This design was run with a modified .lib file in place of the original IHP SG13G2 PDK's. Gate delays, capacitances and power were changed (see the excerpt below), so these are not the results of the original IHP SG13G2. The PDK's .lef, .gds and wire RC files are unchanged.

<file path="config.mk">
export PLATFORM = ihp-sg13g2
export DESIGN_NAME = quad_encoder_gen
export DESIGN_NICKNAME = d
export VERILOG_FILES = /design/src/rtl/quad_encoder_gen.sv
export SDC_FILE = /design/constraint.sdc
export NUM_CORES = 1
export LEC_CHECK = 0
export BUFFER_PORTS_ARGS = -buffer_cell sg13g2_buf_2
export CORE_ASPECT_RATIO = 0.6
export CORE_MARGIN = 20
export CORE_UTILIZATION = 55
export CTS_CLUSTER_DIAMETER = 60
export CTS_CLUSTER_SIZE = 5
export DETAILED_ROUTE_END_ITERATION = 10
export LIB_FILES = /design/modified/sg13g2_stdcell_typ_1p20V_25C.lib
export PLACE_DENSITY_LB_ADDON = 0.08
export REMOVE_ABC_BUFFERS = 1
export SYNTH_ARGS = -nofsm -noshare
export SYNTH_HDL_FRONTEND = slang
export SYNTH_SLANG_ARGS = --single-unit
</file>
<file path="constraint.sdc">
create_clock -name clk -period 4.45 [get_ports clk]
set_clock_uncertainty 0.05 [all_clocks]
set_input_delay 0.6675 -clock clk [delete_from_list [all_inputs] [get_ports clk]]
set_output_delay 0.6675 -clock clk [all_outputs]
set_load 0.01 [all_outputs]
</file>
<file path="src/rtl/quad_encoder_gen.sv">
// quad_encoder_gen: quadrature encoder emulator.
// Accepts up/down step requests, keeps a signed saturating backlog and
// emits rate-limited single-step Gray transitions on q = {A, B}.
// Optional index marker is built when QUAD_ENCODER_GEN_INDEX_EN is defined.
module quad_encoder_gen #(
    parameter int bits  = 8,
    parameter int pbits = 8,
    parameter int dbits = 16
) (
    input  logic              clk,
    input  logic              rst,
    input  logic [1:0]        updown,
    input  logic              en,
    input  logic [dbits-1:0]  period,
    input  logic              clr_ovf,
    output logic [1:0]        q,
    output logic [bits-1:0]   pos,
    output logic [pbits-1:0]  pending,
    output logic              busy,
    output logic              overflow,
    output logic              index
);

    // Saturation bounds, computed two bits wider than the backlog so that
    // pending + req - emit can never wrap before it is clamped.
    localparam logic signed [pbits+1:0] pmax_c = {3'b000, {(pbits-1){1'b1}}};
    localparam logic signed [pbits+1:0] pmin_c = {3'b111, {(pbits-1){1'b0}}};

    // Phase to {A, B}: 0 -> 00, 1 -> 10, 2 -> 11, 3 -> 01.
    function automatic logic [1:0] phase_to_q(input logic [1:0] ph);
        logic [1:0] r;
        case (ph)
            2'd0:    r = 2'b00;
            2'd1:    r = 2'b10;
            2'd2:    r = 2'b11;
            2'd3:    r = 2'b01;
            default: r = 2'b00;
        endcase
        return r;
    endfunction

    logic [1:0]              phase_r;
    logic [1:0]              q_r;
    logic [bits-1:0]         pos_r;
    logic [pbits-1:0]        pending_r;
    logic [dbits-1:0]        div_cnt_r;
    logic                    overflow_r;

    logic                    edge_s;
    logic                    dir_up_s;
    logic [1:0]              phase_next_s;
    logic [bits-1:0]         pos_next_s;
    logic signed [pbits+1:0] pend_ext_s;
    logic signed [pbits+1:0] req_ext_s;
    logic signed [pbits+1:0] emit_ext_s;
    logic signed [pbits+1:0] sum_s;
    logic [pbits-1:0]        pending_next_s;
    logic                    clamp_s;

    // Edge decision and next-state arithmetic from registered values.
    always_comb begin
        edge_s       = 1'b0;
        dir_up_s     = ~pending_r[pbits-1];
        phase_next_s = phase_r;
        pos_next_s   = pos_r;
        req_ext_s    = '0;
        emit_ext_s   = '0;
        clamp_s      = 1'b0;
        pend_ext_s   = {{2{pending_r[pbits-1]}}, pending_r};

        if (en && (div_cnt_r == {dbits{1'b0}}) && (pending_r != {pbits{1'b0}})) begin
            edge_s = 1'b1;
        end else begin
            edge_s = 1'b0;
        end

        case (updown)
            2'b10:   req_ext_s = {{(pbits+1){1'b0}}, 1'b1};
            2'b01:   req_ext_s = {(pbits+2){1'b1}};
            default: req_ext_s = '0;
        endcase

        if (edge_s) begin
            if (dir_up_s) begin
                emit_ext_s   = {{(pbits+1){1'b0}}, 1'b1};
                phase_next_s = phase_r + 2'd1;
                pos_next_s   = pos_r + {{(bits-1){1'b0}}, 1'b1};
            end else begin
                emit_ext_s   = {(pbits+2){1'b1}};
                phase_next_s = phase_r - 2'd1;
                pos_next_s   = pos_r - {{(bits-1){1'b0}}, 1'b1};
            end
        end else begin
            emit_ext_s = '0;
        end

        sum_s = pend_ext_s + req_ext_s - emit_ext_s;

        // Emission always moves the backlog toward zero, so a clamp can only
        // ever be caused by a request that did not fit.
        if (sum_s > pmax_c) begin
            pending_next_s = pmax_c[pbits-1:0];
            clamp_s        = 1'b1;
        end else if (sum_s < pmin_c) begin
            pending_next_s = pmin_c[pbits-1:0];
            clamp_s        = 1'b1;
        end else begin
            pending_next_s = sum_s[pbits-1:0];
            clamp_s        = 1'b0;
        end
    end

    // Phase, outputs, backlog, divider and overflow state.
    always_ff @(posedge clk) begin
        if (rst) begin
            phase_r    <= 2'd0;
            q_r        <= 2'b00;
            pos_r      <= '0;
            pending_r  <= '0;
            div_cnt_r  <= '0;
            overflow_r <= 1'b0;
        end else begin
            phase_r   <= phase_next_s;
            q_r       <= phase_to_q(phase_next_s);
            pos_r     <= pos_next_s;
            pending_r <= pending_next_s;

            if (edge_s) begin
                div_cnt_r <= period;
            end else if (en && (div_cnt_r != {dbits{1'b0}})) begin
                div_cnt_r <= div_cnt_r - {{(dbits-1){1'b0}}, 1'b1};
            end else begin
                div_cnt_r <= div_cnt_r;
            end

            // A lost request beats a simultaneous clear.
            if (clamp_s) begin
                overflow_r <= 1'b1;
            end else if (clr_ovf) begin
                overflow_r <= 1'b0;
            end else begin
                overflow_r <= overflow_r;
            end
        end
    end

`ifdef QUAD_ENCODER_GEN_INDEX_EN
    logic index_r;

    // Index marker follows the position register to zero.
    always_ff @(posedge clk) begin
        if (rst) begin
            index_r <= 1'b1;
        end else begin
            index_r <= (pos_next_s == {bits{1'b0}});
        end
    end

    assign index = index_r;
`else
    assign index = 1'b0;
`endif

    assign q        = q_r;
    assign pos      = pos_r;
    assign pending  = pending_r;
    assign busy     = (pending_r != {pbits{1'b0}});
    assign overflow = overflow_r;

endmodule

</file>
<file path="ihp-sg13g2_excerpts/config.mk">
# Excerpt of ihp-sg13g2/config.mk
# The design's config.mk overrides what is set with ?=.
export DONT_USE_CELLS += \
sg13g2_lgcp_1 \
sg13g2_sighold \
sg13g2_slgcp_1 \
sg13g2_dfrbp_2
export CORE_MARGIN ?= 17.5
export PLACE_DENSITY ?= 0.65
export MIN_ROUTING_LAYER    ?= Metal2
export MAX_ROUTING_LAYER    ?= Metal5
</file>
<file path="ihp-sg13g2_excerpts/tech.lef">
# Excerpt of ihp-sg13g2/lef/sg13g2_tech.lef
LAYER Metal2
  TYPE ROUTING ;
  DIRECTION VERTICAL ;
  PITCH 0.48 ;
  WIDTH 0.20 ;
END Metal2
LAYER Metal3
  TYPE ROUTING ;
  DIRECTION HORIZONTAL ;
  PITCH 0.42 ;
  WIDTH 0.20 ;
END Metal3
LAYER Metal4
  TYPE ROUTING ;
  DIRECTION VERTICAL ;
  PITCH 0.48 ;
  WIDTH 0.20 ;
END Metal4
LAYER Metal5
  TYPE ROUTING ;
  DIRECTION HORIZONTAL ;
  PITCH 0.42 ;
  WIDTH 0.20 ;
END Metal5
# Excerpt of ihp-sg13g2/lef/sg13g2_stdcell.lef
SITE CoreSite
  CLASS CORE ;
  SIZE 0.48 BY 3.78 ;
END CoreSite
</file>
<file path="ihp-sg13g2_excerpts/setRC.tcl">
# Excerpt of ihp-sg13g2/setRC.tcl
# kohm/um and pF/um, for estimates until the routed wires are extracted.
set_layer_rc -layer Metal2 -resistance 2.53519E-03 -capacitance 1.69121E-04
set_layer_rc -layer Metal3 -resistance 1.54329E-03 -capacitance 1.82832E-04
set_layer_rc -layer Metal4 -resistance 6.31424E-04 -capacitance 1.66454E-04
set_layer_rc -layer Metal5 -resistance 6.84051E-04 -capacitance 8.57431E-05
set_wire_rc -signal -resistance 2.07259E-03 -capacitance 1.73072E-04
set_wire_rc -clock -resistance 2.48603E-03 -capacitance 1.44812E-04
</file>
<file path="ihp-sg13g2_excerpts/modified/cells.lib">
/* Modified .lib (not the original IHP SG13G2 values) */
/* An excerpt, not the whole library; the values are the modified ones that the flow read. It holds,
   for a selection of cell families, the type with the most total area after synthesis. Some cells
   of the worst setup path after synthesis are included. Delay tables are given for some arcs of
   that path, cut to the rows and columns near its slews and loads. Of an arc's conditions, only
   those that set its delay on the path are kept. Further tables are examples, with their first few
   index points only. Everything else is left out. */
/* /design/modified/sg13g2_stdcell_typ_1p20V_25C.lib (modified) */
library (sg13g2_stdcell_typ_1p20V_25C) {
  delay_model : table_lookup;
  capacitive_load_unit (1,pf);
  leakage_power_unit : "1pW";
  time_unit : "1ns";
  voltage_unit : "1V";
  nom_voltage : 1.2;
  power_lut_template (POWER_7x7ds1) {
    variable_1 : input_transition_time;
    variable_2 : total_output_net_capacitance;
  }
  lu_table_template (TIMING_DELAY_7x7ds1) {
    variable_1 : input_net_transition;
    variable_2 : total_output_net_capacitance;
  }
  power_lut_template (passive_POWER_7x1ds1) {
    variable_1 : input_transition_time;
  }
  cell (sg13g2_a21oi_1) {
    area : 9.072;
    cell_leakage_power : 175.15;
    pin (Y) {
      direction : "output";
      function : "!((A1*A2)+B1)";
      timing () {
        related_pin : "A2";
        timing_sense : negative_unate;
        timing_type : combinational;
        cell_rise (TIMING_DELAY_7x7ds1) {
          index_1 ("0.0186, 0.0966");
          index_2 ("0.001, 0.0234");
          values ( \
            "0.0609895, 0.206961", \
            "0.0922682, 0.243797" \
          );
        }
      }
    }
    pin (A1) {
      direction : "input";
      capacitance : 0.00310434;
      rise_capacitance : 0.0030755;
      fall_capacitance : 0.00313318;
    }
    pin (A2) {
      direction : "input";
      capacitance : 0.00314097;
      rise_capacitance : 0.00318869;
      fall_capacitance : 0.00309325;
    }
    pin (B1) {
      direction : "input";
      capacitance : 0.00296464;
      rise_capacitance : 0.00303726;
      fall_capacitance : 0.00289202;
    }
  }
  cell (sg13g2_and2_1) {
    area : 9.072;
    cell_leakage_power : 216.048;
    pin (X) {
      direction : "output";
      function : "(A*B)";
      timing () {
        related_pin : "B";
        timing_sense : positive_unate;
        timing_type : combinational;
        cell_fall (TIMING_DELAY_7x7ds1) {
          index_1 ("0.0186, 0.0966");
          index_2 ("0.001, 0.0234");
          values ( \
            "0.0632881, 0.121504", \
            "0.100287, 0.159668" \
          );
        }
      }
    }
    pin (A) {
      direction : "input";
      capacitance : 0.00310192;
      rise_capacitance : 0.00310413;
      fall_capacitance : 0.0030997;
    }
    pin (B) {
      direction : "input";
      capacitance : 0.00309407;
      rise_capacitance : 0.00315919;
      fall_capacitance : 0.00302894;
    }
  }
  cell (sg13g2_buf_1) {
    area : 7.2576;
    cell_leakage_power : 201.88;
    pin (X) {
      direction : "output";
      function : "A";
      timing () {
        related_pin : "A";
        timing_sense : positive_unate;
        timing_type : combinational;
        cell_fall (TIMING_DELAY_7x7ds1) {
          index_1 ("0.0186, 0.0966");
          index_2 ("0.0234, 0.039, 0.0648");
          values ( \
            "0.104654, 0.138491, 0.194163", \
            "0.137872, 0.171772, 0.227489" \
          );
        }
      }
    }
    pin (A) {
      direction : "input";
      capacitance : 0.00307821;
      rise_capacitance : 0.00311811;
      fall_capacitance : 0.00303831;
    }
  }
  cell (sg13g2_dfrbpq_1) {
    area : 48.9888;
    cell_leakage_power : 760.669;
    pin (Q) {
      direction : "output";
      function : "IQ";
      timing () {
        related_pin : "CLK";
        timing_sense : non_unate;
        timing_type : rising_edge;
        cell_rise (TIMING_DELAY_7x7ds1) {
          index_1 ("0.0186, 0.0966");
          index_2 ("0.001, 0.0234");
          values ( \
            "0.104729, 0.148443", \
            "0.129902, 0.174" \
          );
        }
      }
    }
    pin (CLK) {
      direction : "input";
      capacitance : 0.00368367;
      rise_capacitance : 0.00394924;
      fall_capacitance : 0.00337385;
      internal_power () {
        rise_power (passive_POWER_7x1ds1) {
          index_1 ("0.0186, 0.0966, 0.174");
          values ( \
            "0.012041, 0.0116199, 0.0116487" \
          );
        }
      }
    }
    pin (D) {
      direction : "input";
      capacitance : 0.00188809;
      rise_capacitance : 0.00187467;
      fall_capacitance : 0.00190153;
    }
    pin (RESET_B) {
      direction : "input";
      capacitance : 0.00676526;
      rise_capacitance : 0.00677846;
      fall_capacitance : 0.00675425;
    }
    ff (IQ,IQN) {
      clear : "RESET_B'";
      clocked_on : "CLK";
      next_state : "D";
    }
  }
  cell (sg13g2_inv_1) {
    area : 5.4432;
    cell_leakage_power : 88.2045;
    pin (Y) {
      direction : "output";
      function : "!(A)";
      timing () {
        related_pin : "A";
        timing_sense : negative_unate;
        timing_type : combinational;
        cell_rise (TIMING_DELAY_7x7ds1) {
          index_1 ("0.0186, 0.0966, 0.174");
          index_2 ("0.001, 0.0234, 0.039");
          values ( \
            "0.0154235, 0.0636727, 0.0961028", \
            "0.0298751, 0.0955342, 0.129256", \
            "0.0370945, 0.120773, 0.158428" \
          );
        }
      }
    }
    pin (A) {
      direction : "input";
      capacitance : 0.00298215;
      rise_capacitance : 0.00303597;
      fall_capacitance : 0.00292834;
    }
  }
  cell (sg13g2_mux2_1) {
    area : 18.144;
    cell_leakage_power : 354.728;
    pin (X) {
      direction : "output";
      function : "(!S*A0)+(S*A1)";
      timing () {
        related_pin : "S";
        timing_sense : negative_unate;
        timing_type : combinational;
        when : "(A0 * !A1)";
        cell_fall (TIMING_DELAY_7x7ds1) {
          index_1 ("0.0966, 0.174, 0.3294");
          index_2 ("0.001, 0.0234");
          values ( \
            "0.161672, 0.223717", \
            "0.18167, 0.243604", \
            "0.210355, 0.272377" \
          );
        }
      }
    }
    pin (A0) {
      direction : "input";
      capacitance : 0.00297519;
      rise_capacitance : 0.00302062;
      fall_capacitance : 0.00292975;
    }
    pin (A1) {
      direction : "input";
      capacitance : 0.00308653;
      rise_capacitance : 0.00313178;
      fall_capacitance : 0.00304128;
    }
    pin (S) {
      direction : "input";
      capacitance : 0.00540383;
      rise_capacitance : 0.00545335;
      fall_capacitance : 0.00535431;
    }
  }
  cell (sg13g2_nand2_1) {
    area : 7.2576;
    cell_leakage_power : 129.181;
    pin (Y) {
      direction : "output";
      function : "!(A*B)";
    }
    pin (A) {
      direction : "input";
      capacitance : 0.00274163;
      rise_capacitance : 0.00278126;
      fall_capacitance : 0.00270201;
    }
    pin (B) {
      direction : "input";
      capacitance : 0.00282921;
      rise_capacitance : 0.00294123;
      fall_capacitance : 0.00271719;
    }
  }
  cell (sg13g2_nand3_1) {
    area : 9.072;
    pin (Y) {
      direction : "output";
      function : "!(A*B*C)";
      timing () {
        related_pin : "C";
        timing_sense : negative_unate;
        timing_type : combinational;
        cell_fall (TIMING_DELAY_7x7ds1) {
          index_1 ("0.0966, 0.174");
          index_2 ("0.001, 0.0234");
          values ( \
            "0.0895243, 0.241664", \
            "0.10788, 0.270198" \
          );
        }
      }
    }
    pin (A) {
      direction : "input";
      capacitance : 0.00273578;
      rise_capacitance : 0.00276995;
      fall_capacitance : 0.00270161;
    }
    pin (B) {
      direction : "input";
      capacitance : 0.00285902;
      rise_capacitance : 0.00295916;
      fall_capacitance : 0.00275887;
    }
    pin (C) {
      direction : "input";
      capacitance : 0.00283021;
      rise_capacitance : 0.00294524;
      fall_capacitance : 0.00271519;
    }
  }
  cell (sg13g2_nor2_1) {
    area : 7.2576;
    cell_leakage_power : 185.749;
    pin (Y) {
      direction : "output";
      function : "!(A+B)";
      timing () {
        related_pin : "A";
        timing_sense : negative_unate;
        timing_type : combinational;
        cell_rise (TIMING_DELAY_7x7ds1) {
          index_1 ("0.0186, 0.0966");
          index_2 ("0.001, 0.0234");
          values ( \
            "0.0264272, 0.108938", \
            "0.0413347, 0.128545" \
          );
        }
      }
      internal_power () {
        related_pin : "B";
        rise_power (POWER_7x7ds1) {
          index_1 ("0.0186, 0.0966, 0.174");
          index_2 ("0.001, 0.0234, 0.039");
          values ( \
            "0.00242614, 0.00287993, 0.00288265", \
            "0.00233554, 0.00260482, 0.0026434", \
            "0.0025029, 0.0025808, 0.00260147" \
          );
        }
      }
    }
    pin (A) {
      direction : "input";
      capacitance : 0.00282783;
      rise_capacitance : 0.00280133;
      fall_capacitance : 0.00285434;
    }
    pin (B) {
      direction : "input";
      capacitance : 0.00271473;
      rise_capacitance : 0.00278328;
      fall_capacitance : 0.00264617;
    }
  }
  cell (sg13g2_o21ai_1) {
    area : 9.072;
    cell_leakage_power : 274.809;
    pin (Y) {
      direction : "output";
      function : "!((A1+A2)*B1)";
      timing () {
        related_pin : "A1";
        timing_sense : negative_unate;
        timing_type : combinational;
        cell_rise (TIMING_DELAY_7x7ds1) {
          index_1 ("0.0186, 0.0966");
          index_2 ("0.001, 0.0234, 0.039");
          values ( \
            "0.0481259, 0.161011, 0.238308", \
            "0.0686508, 0.184343, 0.261844" \
          );
        }
      }
      internal_power () {
        related_pin : "B1";
        rise_power (POWER_7x7ds1) {
          index_1 ("0.0186, 0.0966, 0.174");
          index_2 ("0.001, 0.0234");
          values ( \
            "0.00155353, 0.00202463", \
            "0.00141284, 0.00180812", \
            "0.00154886, 0.00167542" \
          );
        }
      }
    }
    pin (A1) {
      direction : "input";
      capacitance : 0.00455159;
      rise_capacitance : 0.00467664;
      fall_capacitance : 0.00442654;
    }
    pin (A2) {
      direction : "input";
      capacitance : 0.00450981;
      rise_capacitance : 0.00476218;
      fall_capacitance : 0.00425744;
    }
    pin (B1) {
      direction : "input";
      capacitance : 0.004333;
      rise_capacitance : 0.00445449;
      fall_capacitance : 0.00421151;
    }
  }
  cell (sg13g2_or4_1) {
    area : 14.5152;
    cell_leakage_power : 342.541;
    pin (X) {
      direction : "output";
      function : "(A+B+C+D)";
      timing () {
        related_pin : "A";
        timing_sense : positive_unate;
        timing_type : combinational;
        cell_rise (TIMING_DELAY_7x7ds1) {
          index_1 ("0.0186, 0.0966, 0.174");
          index_2 ("0.001, 0.0234");
          values ( \
            "0.063497, 0.12896", \
            "0.103992, 0.169311", \
            "0.131975, 0.198455" \
          );
        }
      }
    }
    pin (A) {
      direction : "input";
      capacitance : 0.00248434;
      rise_capacitance : 0.00249698;
      fall_capacitance : 0.00247169;
    }
    pin (B) {
      direction : "input";
      capacitance : 0.00239726;
      rise_capacitance : 0.00243096;
      fall_capacitance : 0.00236358;
    }
    pin (C) {
      direction : "input";
      capacitance : 0.00236581;
      rise_capacitance : 0.00241476;
      fall_capacitance : 0.00231688;
    }
    pin (D) {
      direction : "input";
      capacitance : 0.002287;
      rise_capacitance : 0.00238711;
      fall_capacitance : 0.00218689;
    }
  }
  cell (sg13g2_tiehi) {
    area : 7.2576;
    cell_leakage_power : 135.875;
    pin (L_HI) {
      direction : "output";
      function : "1";
    }
  }
  cell (sg13g2_xnor2_1) {
    area : 14.5152;
    cell_leakage_power : 418.749;
    pin (Y) {
      direction : "output";
      function : "!(A^B)";
      timing () {
        related_pin : "B";
        timing_sense : positive_unate;
        timing_type : combinational;
        when : "A";
        cell_fall (TIMING_DELAY_7x7ds1) {
          index_1 ("0.0186, 0.0966, 0.174");
          index_2 ("0.001, 0.0234, 0.039");
          values ( \
            "0.0812921, 0.184405, 0.256298", \
            "0.117473, 0.223312, 0.295453", \
            "0.140965, 0.248112, 0.320228" \
          );
        }
      }
    }
    pin (A) {
      direction : "input";
      capacitance : 0.00652128;
      rise_capacitance : 0.00655978;
      fall_capacitance : 0.00648278;
    }
    pin (B) {
      direction : "input";
      capacitance : 0.00590244;
      rise_capacitance : 0.00592715;
      fall_capacitance : 0.00587773;
    }
  }
}
</file>
# results with the modified .lib
-- Word level (Yosys, flattened, before mapping)
Cells that the tools add are included.
- register bits after elaboration: 37
- bits in latches: 0
- bits in writable memories: 0
- memory bits (read-only): 0
- logic and storage cells: 47
- memories: 0
- $add $sub $neg: 7
- $mul: 0
- divide/modulo/power cells: 0
- magnitude comparators: 2
- equal/unequal tests: 5
- shift operators: 0
- multiplexer cells: 16
- bitwise logic cells: 0
- reductions and logical operators: 10
- operators by type and width (kind ; count):
    $mux W16 ; 2
    $mux W10 ; 2
    $pmux W10 S2 ; 1
    $logic_not A16 Y1 ; 1
    $mux W8 ; 2
    $reduce_bool A16 Y1 ; 1
    $sub A16 B1 Y16 const B ; 1
    $add A8 B10 Y10 ; 1
    $gt A10 B8 Y1 const B ; 1
    $lt A10 B8 Y1 const B ; 1
    $sub A10 B10 Y10 ; 1
    $add A8 B1 Y8 const B ; 1
    $pmux W2 S4 ; 1
    $reduce_bool A8 Y1 ; 1
    $sub A8 B1 Y8 const B ; 1
    $mux W7 ; 1
    $eq A2 B2 Y1 const B ; 3
    $mux W1 ; 5
    $eq A2 B1 Y1 const B ; 2
    $mux W2 ; 2
    $reduce_bool A2 Y1 ; 2
    $logic_and A1 B1 Y1 ; 3
    $add A2 B1 Y2 const B ; 1
    $logic_not A2 Y1 ; 1
    2 further kinds ; 2

-- Longest topological paths before layout
- word-level depth: 10
- gate-level depth with buffers: 13
- mapped depth without buffers: 9

-- Worst setup path before layout
No wires, ideal clock.
- path kind: input port to flip-flop
- start: input port updown[1]
- end: register pending_r[3] (netlist: pending[3])
- arrival: 1.816 ns
- data required time: 4.315 ns
- slack: 2.499 ns
- stages: 9
- buffers on the path: 1
- cells stage by stage: nand2b_1 buf_1 a21oi_2 nand3_1 and2_1 a221oi_1 mux2_1 xnor2_1 a21oi_1
- longest elaborated chain between the ends: 7
- elaborated cells on any way between the ends: 9
- those cells by class: add/sub (2); order compare (2); eq/ne (2); mux (3)
- RTL lines (what ; line ; text):
    from (decl) ; 12 ; input logic [1:0] updown,
    $eq A2 B1 Y1 / $eq A2 B2 Y1 (equally long branches) ; 77 ; case (updown)
    $pmux W10 S2 (*) ; 77 ;
    $add A8 B10 Y10 (*) ; 97 ; sum_s = pend_ext_s + req_ext_s - emit_ext_s;
    $sub A10 B10 Y10 (*) ; 97 ;
    $lt A10 B8 Y1 ; 104 ; end else if (sum_s < pmin_c) begin
    $mux W8 ; 104 ;
    $mux W7 (*) ; 101 ; if (sum_s > pmax_c) begin
    to (signal assigned) ; 126 ; pending_r <= pending_next_s;
    to (decl) ; 45 ; logic [pbits-1:0] pending_r;
Every way passes the cells marked *; elsewhere a longest branch is shown, timed or not.
A chain may end at the register's enable or synchronous reset.

-- Worst setup path after layout
- start: register div_cnt_r[0]
- end: register pending_r[3] (netlist: pending[3])
- longest elaborated chain between the ends: 9
- elaborated cells on any way between the ends: 10
- those cells by class: add/sub (1); order compare (2); mux (4); reduce/logical (3)
- RTL lines (what ; line ; text):
    from (decl) ; 46 ; logic [dbits-1:0] div_cnt_r;
    from (signal assigned) ; 129 ; div_cnt_r <= period;
    from (signal assigned) ; 131 ; div_cnt_r <= div_cnt_r - {{(dbits-1){1'b0}}, 1'b1};
    from (signal assigned) ; 133 ; div_cnt_r <= div_cnt_r;
    $logic_not A16 Y1 (*) ; 71 ; if (en && (div_cnt_r == {dbits{1'b0}}) && (pending_r != {pbits{1'b0}})) begin
    $logic_and A1 B1 Y1 (*) (2 in series) ; 71 ;
    $mux W1 (*) ; 71 ;
    $mux W10 (*) ; 83 ; if (edge_s) begin
    $sub A10 B10 Y10 (*) ; 97 ;
    $lt A10 B8 Y1 ; 104 ;
    $mux W8 ; 104 ;
    $mux W7 (*) ; 101 ;
Marked as above.

-- The excerpt's cells in the synthesized netlist
- instances and area (cell type ; count ; total area (µm²)):
    dfrbpq_1 ; 37 ; 1812.6
    nor2_1 ; 49 ; 355.6
    o21ai_1 ; 31 ; 281.2
    xnor2_1 ; 19 ; 275.8
    a21oi_1 ; 24 ; 217.7
    mux2_1 ; 11 ; 199.6
    nand2_1 ; 27 ; 196.0
    buf_1 ; 11 ; 79.8
    or4_1 ; 5 ; 72.6
    inv_1 ; 13 ; 70.8
    nand3_1 ; 6 ; 54.4
    and2_1 ; 5 ; 45.4
    tiehi ; 1 ; 7.3
    types not in the excerpt (19) ; 83 ; 935.8
    total ; 322 ; 4604.5

-- Slew, load and delay along the worst setup path after synthesis
No wires, ideal clock.
- path kind: input port to flip-flop
- arrival at the input port: 0.6675 ns
- arcs (cell type ; pins ; edge in and out ; input slew (ns) ; fanout ; load (pF) ; arc delay (ns)):
    nand2b_1 ; A_N->Y ; fall->fall ; 0.0000 ; 1 ; 0.0030 ; 0.0688
    buf_1 ; A->X ; fall->fall ; 0.0358 ; 10 ; 0.0325 ; 0.1317
    a21oi_2 ; A2->Y ; fall->rise ; 0.1037 ; 5 ; 0.0172 ; 0.1445
    nand3_1 ; C->Y ; rise->fall ; 0.1132 ; 1 ; 0.0030 ; 0.1074
    and2_1 ; B->X ; fall->fall ; 0.0612 ; 1 ; 0.0030 ; 0.0888
    a221oi_1 ; B1->Y ; fall->rise ; 0.0230 ; 2 ; 0.0120 ; 0.2173
    mux2_1 ; S->X ; rise->fall ; 0.2430 ; 1 ; 0.0059 ; 0.2079
    xnor2_1 ; B->Y ; fall->fall ; 0.0408 ; 1 ; 0.0031 ; 0.1013
    a21oi_1 ; A2->Y ; fall->rise ; 0.0526 ; 1 ; 0.0019 ; 0.0804
- arrival: 1.8156 ns
- data required time: 4.3150 ns
- slack: 2.4993 ns

# results with the modified .lib
==> results.yml <==
power_and_ir_drop:
  ir_drop_v: 0.00585
  clkPwrFrac_pct: 11.9
  p_int_uw: 1010
  power.density_mw_per_mm2: 293
  power_uw: 1580
  p_leak_uw: 0.402
  p_sw_uw: 563
  switching_share_pct: 35.7
  p_seq_share_pct: 46.0
  combPwrFrac_pct: 42.1
route:
  antenna_left: 0
  routed-wl-metal4_um: 294
  vias: 2457
  wirelength_um: 9220
  wl_per_cell_um: 22.4
  drt-metal2-wl_um: 4520
  drt-initial-drc-count: 131
  drtPass1Iterations: 4
  drc_errors: 0
  vias_per_cell: 5.96
  routed-wl-metal3_um: 4400
clock_tree:
  h-tree-depth: 3
  root_buffer: "buf_4"
  clkSlewWorstSetupHoldPaths_ns: 0.05
  cts_setup_buffers: 0
  clockBufferDepth: 2
  numCtsBuffers: 9
  cts_sinks: 37
  cts_resized: 0
  cts_tree: "done"
  hold_buffers: 0
  worstSkewPairLatency_ns: 0.24
synth:
  synth_cell_types: 32
  ys_seq_elements: 37
  ys_top_cells_by_area: "dfrbpq_1 39%, nor2_1 7.7%, o21ai_1 6.1%, xnor2_1 6.0%, a21oi_1 4.7%"
  synth_area_sq_mm: 0.00460
  synth_warnings: 1
  synth_top_area_share_pct: 39.4
  syn-mean-instance-area_sq_um: 14.3
  yosysSeqAreaShare_pct: 39.4
  synth_cells: 322
  synth_top_cell_by_area: "dfrbpq_1"
setup_path:
  cp.required_ns: 4.55
  crit_path_start_kind: "flip-flop"
  path_max_fanout: 8
  cp_data_arrival_time_ns: 2.26
  crit_path_end_kind: "flip-flop"
  path_class: "reg2reg"
grt:
  grt_pass1_vias: 2486
  antenna_found_initial: 0
  grt_start_max_net_pins: 9
  overflow: 0
  grt_util_all_layers_pct: 7.29
  grt_pass1_wl_um: 14700
timing:
  drv_fanout: 0
  hold_violations: 0
  min_period_ns: 2.15
  drv_slew: 0
  rsz0062_at_grt: "false"
  fin_crit_sh_pct: 48.3
  finalSetupViolations: 0
  tns_ns: 0
  clock.fmax_mhz: 465
  slew_headroom_pct: 80.0
  worst_hold_slack_ns: 0.183
  worst_pin_slew_ns: 0.501
placed_design:
  port_buffers: 41
  gp_congestion: 0.498
  dp_hpwl_um: 7210
final_layout:
  nFillCells: 417
  drive_gt1_share_pct: 13.8
  final_cell_mix: "49 x nor2_1, 44 x buf_2, 37 x dfrbpq_1, 37 x tiehi, 31 x o21ai_1"
  layout_commonest_cell: "nor2_1"
  diodes: 0
  finalNetCount: 433
  synthToLayoutAreaGrowth_pct: 16.9
job:
  maxCapViolations: 0
floorplanning:
  start_util_pct: 57.6
  core_area_sq_mm: 0.00800
  die_w_um: 158
  io_pins: 43
  std_cell_rows: 18
  nWellTaps: 0
  dieHeight_um: 111
  die_area_sq_mm: 0.0175
outcome:
  outcome: "finished clean"
min_path:
  hold_path_class: "reg2reg"
## cells in the mapped netlist
cell and number:
inv_1 13, nor2b_1 6, nor4_2 2, dfrbpq_1 37, or4_1 5, a22oi_1 12
a21o_1 4, nand4_1 5, and4_1 3, nand3b_1 3, buf_4 2, nand2b_1 8
nand3_1 6, xor2_1 4, nand2_1 27, nor3_2 1, a21oi_1 24, xnor2_1 19
buf_1 11, nor3_1 14, a21oi_2 1, and2_1 5, nor2_1 49, a221oi_1 3
tiehi 1, mux2_1 11, or3_1 5, tielo 1, buf_2 2, nor4_1 4
or2_1 3, o21ai_1 31
## power groups by stage
stage,sequential [uW],clock (uW),combinational (uW)
after floorplan,728,0,475
after global placement,729,0,636
after detailed placement,732,0,648
after CTS,725,192,656
after global routing,736,205,722
final,726,187,664
## flip-flops by register name, summed over array words and instances, names as in the netlist
signal	count
div_cnt_r	16
pending	8
pos	8
phase_r	2
q	2
overflow	1
## layout make-up
type                    instances  area (sq um)  area share, %
multi-input cells             255          2580           47.9
flip-flops and latches         37          1810           33.7
repair buffers                 57           488           9.06
tie cells                      38           276           5.12
clock buffers                  12           158           2.93
inverters                      13          70.8           1.31
## per-layer routing
metal   share of wire [%]  track usage (%)
Metal2                 49             16.5
Metal3                 48             12.9
Metal4                3.2                0
Metal5                  0                0
## critical path, cell delays in order (launching register included)
cell      delay, ns
dfrbpq_1       0.16
nor4_2         0.17
and2_1         0.23
and4_1         0.32
buf_1          0.21
nand3_1        0.12
and2_1         0.11
a221oi_1       0.27
mux2_1         0.23
xnor2_1        0.11
a21oi_1        0.09
## per-stage QoR
stage                     worst slack (ns)  util (%)  std cells  area (sq um)
final                                 2.30      67.3        412          5390
after global routing                  2.15      67.3        412          5390
after CTS                             2.32      67.3        412          5390
after detailed placement              2.24      65.3        400          5230
after global placement                2.27      65.3        400          5230
after floorplan                       2.20         -        343          4740
## kinds of logic (layout without fill, tap and decap cells)
logic type	after synthesis	after routing	share of synthesized area, %
flops	37	37	39.4
compound gates	75	75	16.0
simple gates	146	146	28.4
other cells	2	38	0.315
buf+inv	28	82	4.30
mux	11	11	4.33
xor+xnor	23	23	7.25
## final timing paths
check	startpoint	endpoint	slack (ns)	depth (start not counted)
setup / recovery	div_cnt_r[0]$_SDFFE_PP0P_	pending[3]$_SDFF_PP0_	2.30	10
hold / removal	div_cnt_r[6]$_SDFFE_PP0P_	div_cnt_r[6]$_SDFFE_PP0P_	0.18	2
setup reg to reg	div_cnt_r[0]$_SDFFE_PP0P_	pending[3]$_SDFF_PP0_	2.30	10
hold reg to reg	div_cnt_r[6]$_SDFFE_PP0P_	div_cnt_r[6]$_SDFFE_PP0P_	0.18	2
Power figures use the tool's default switching activity.
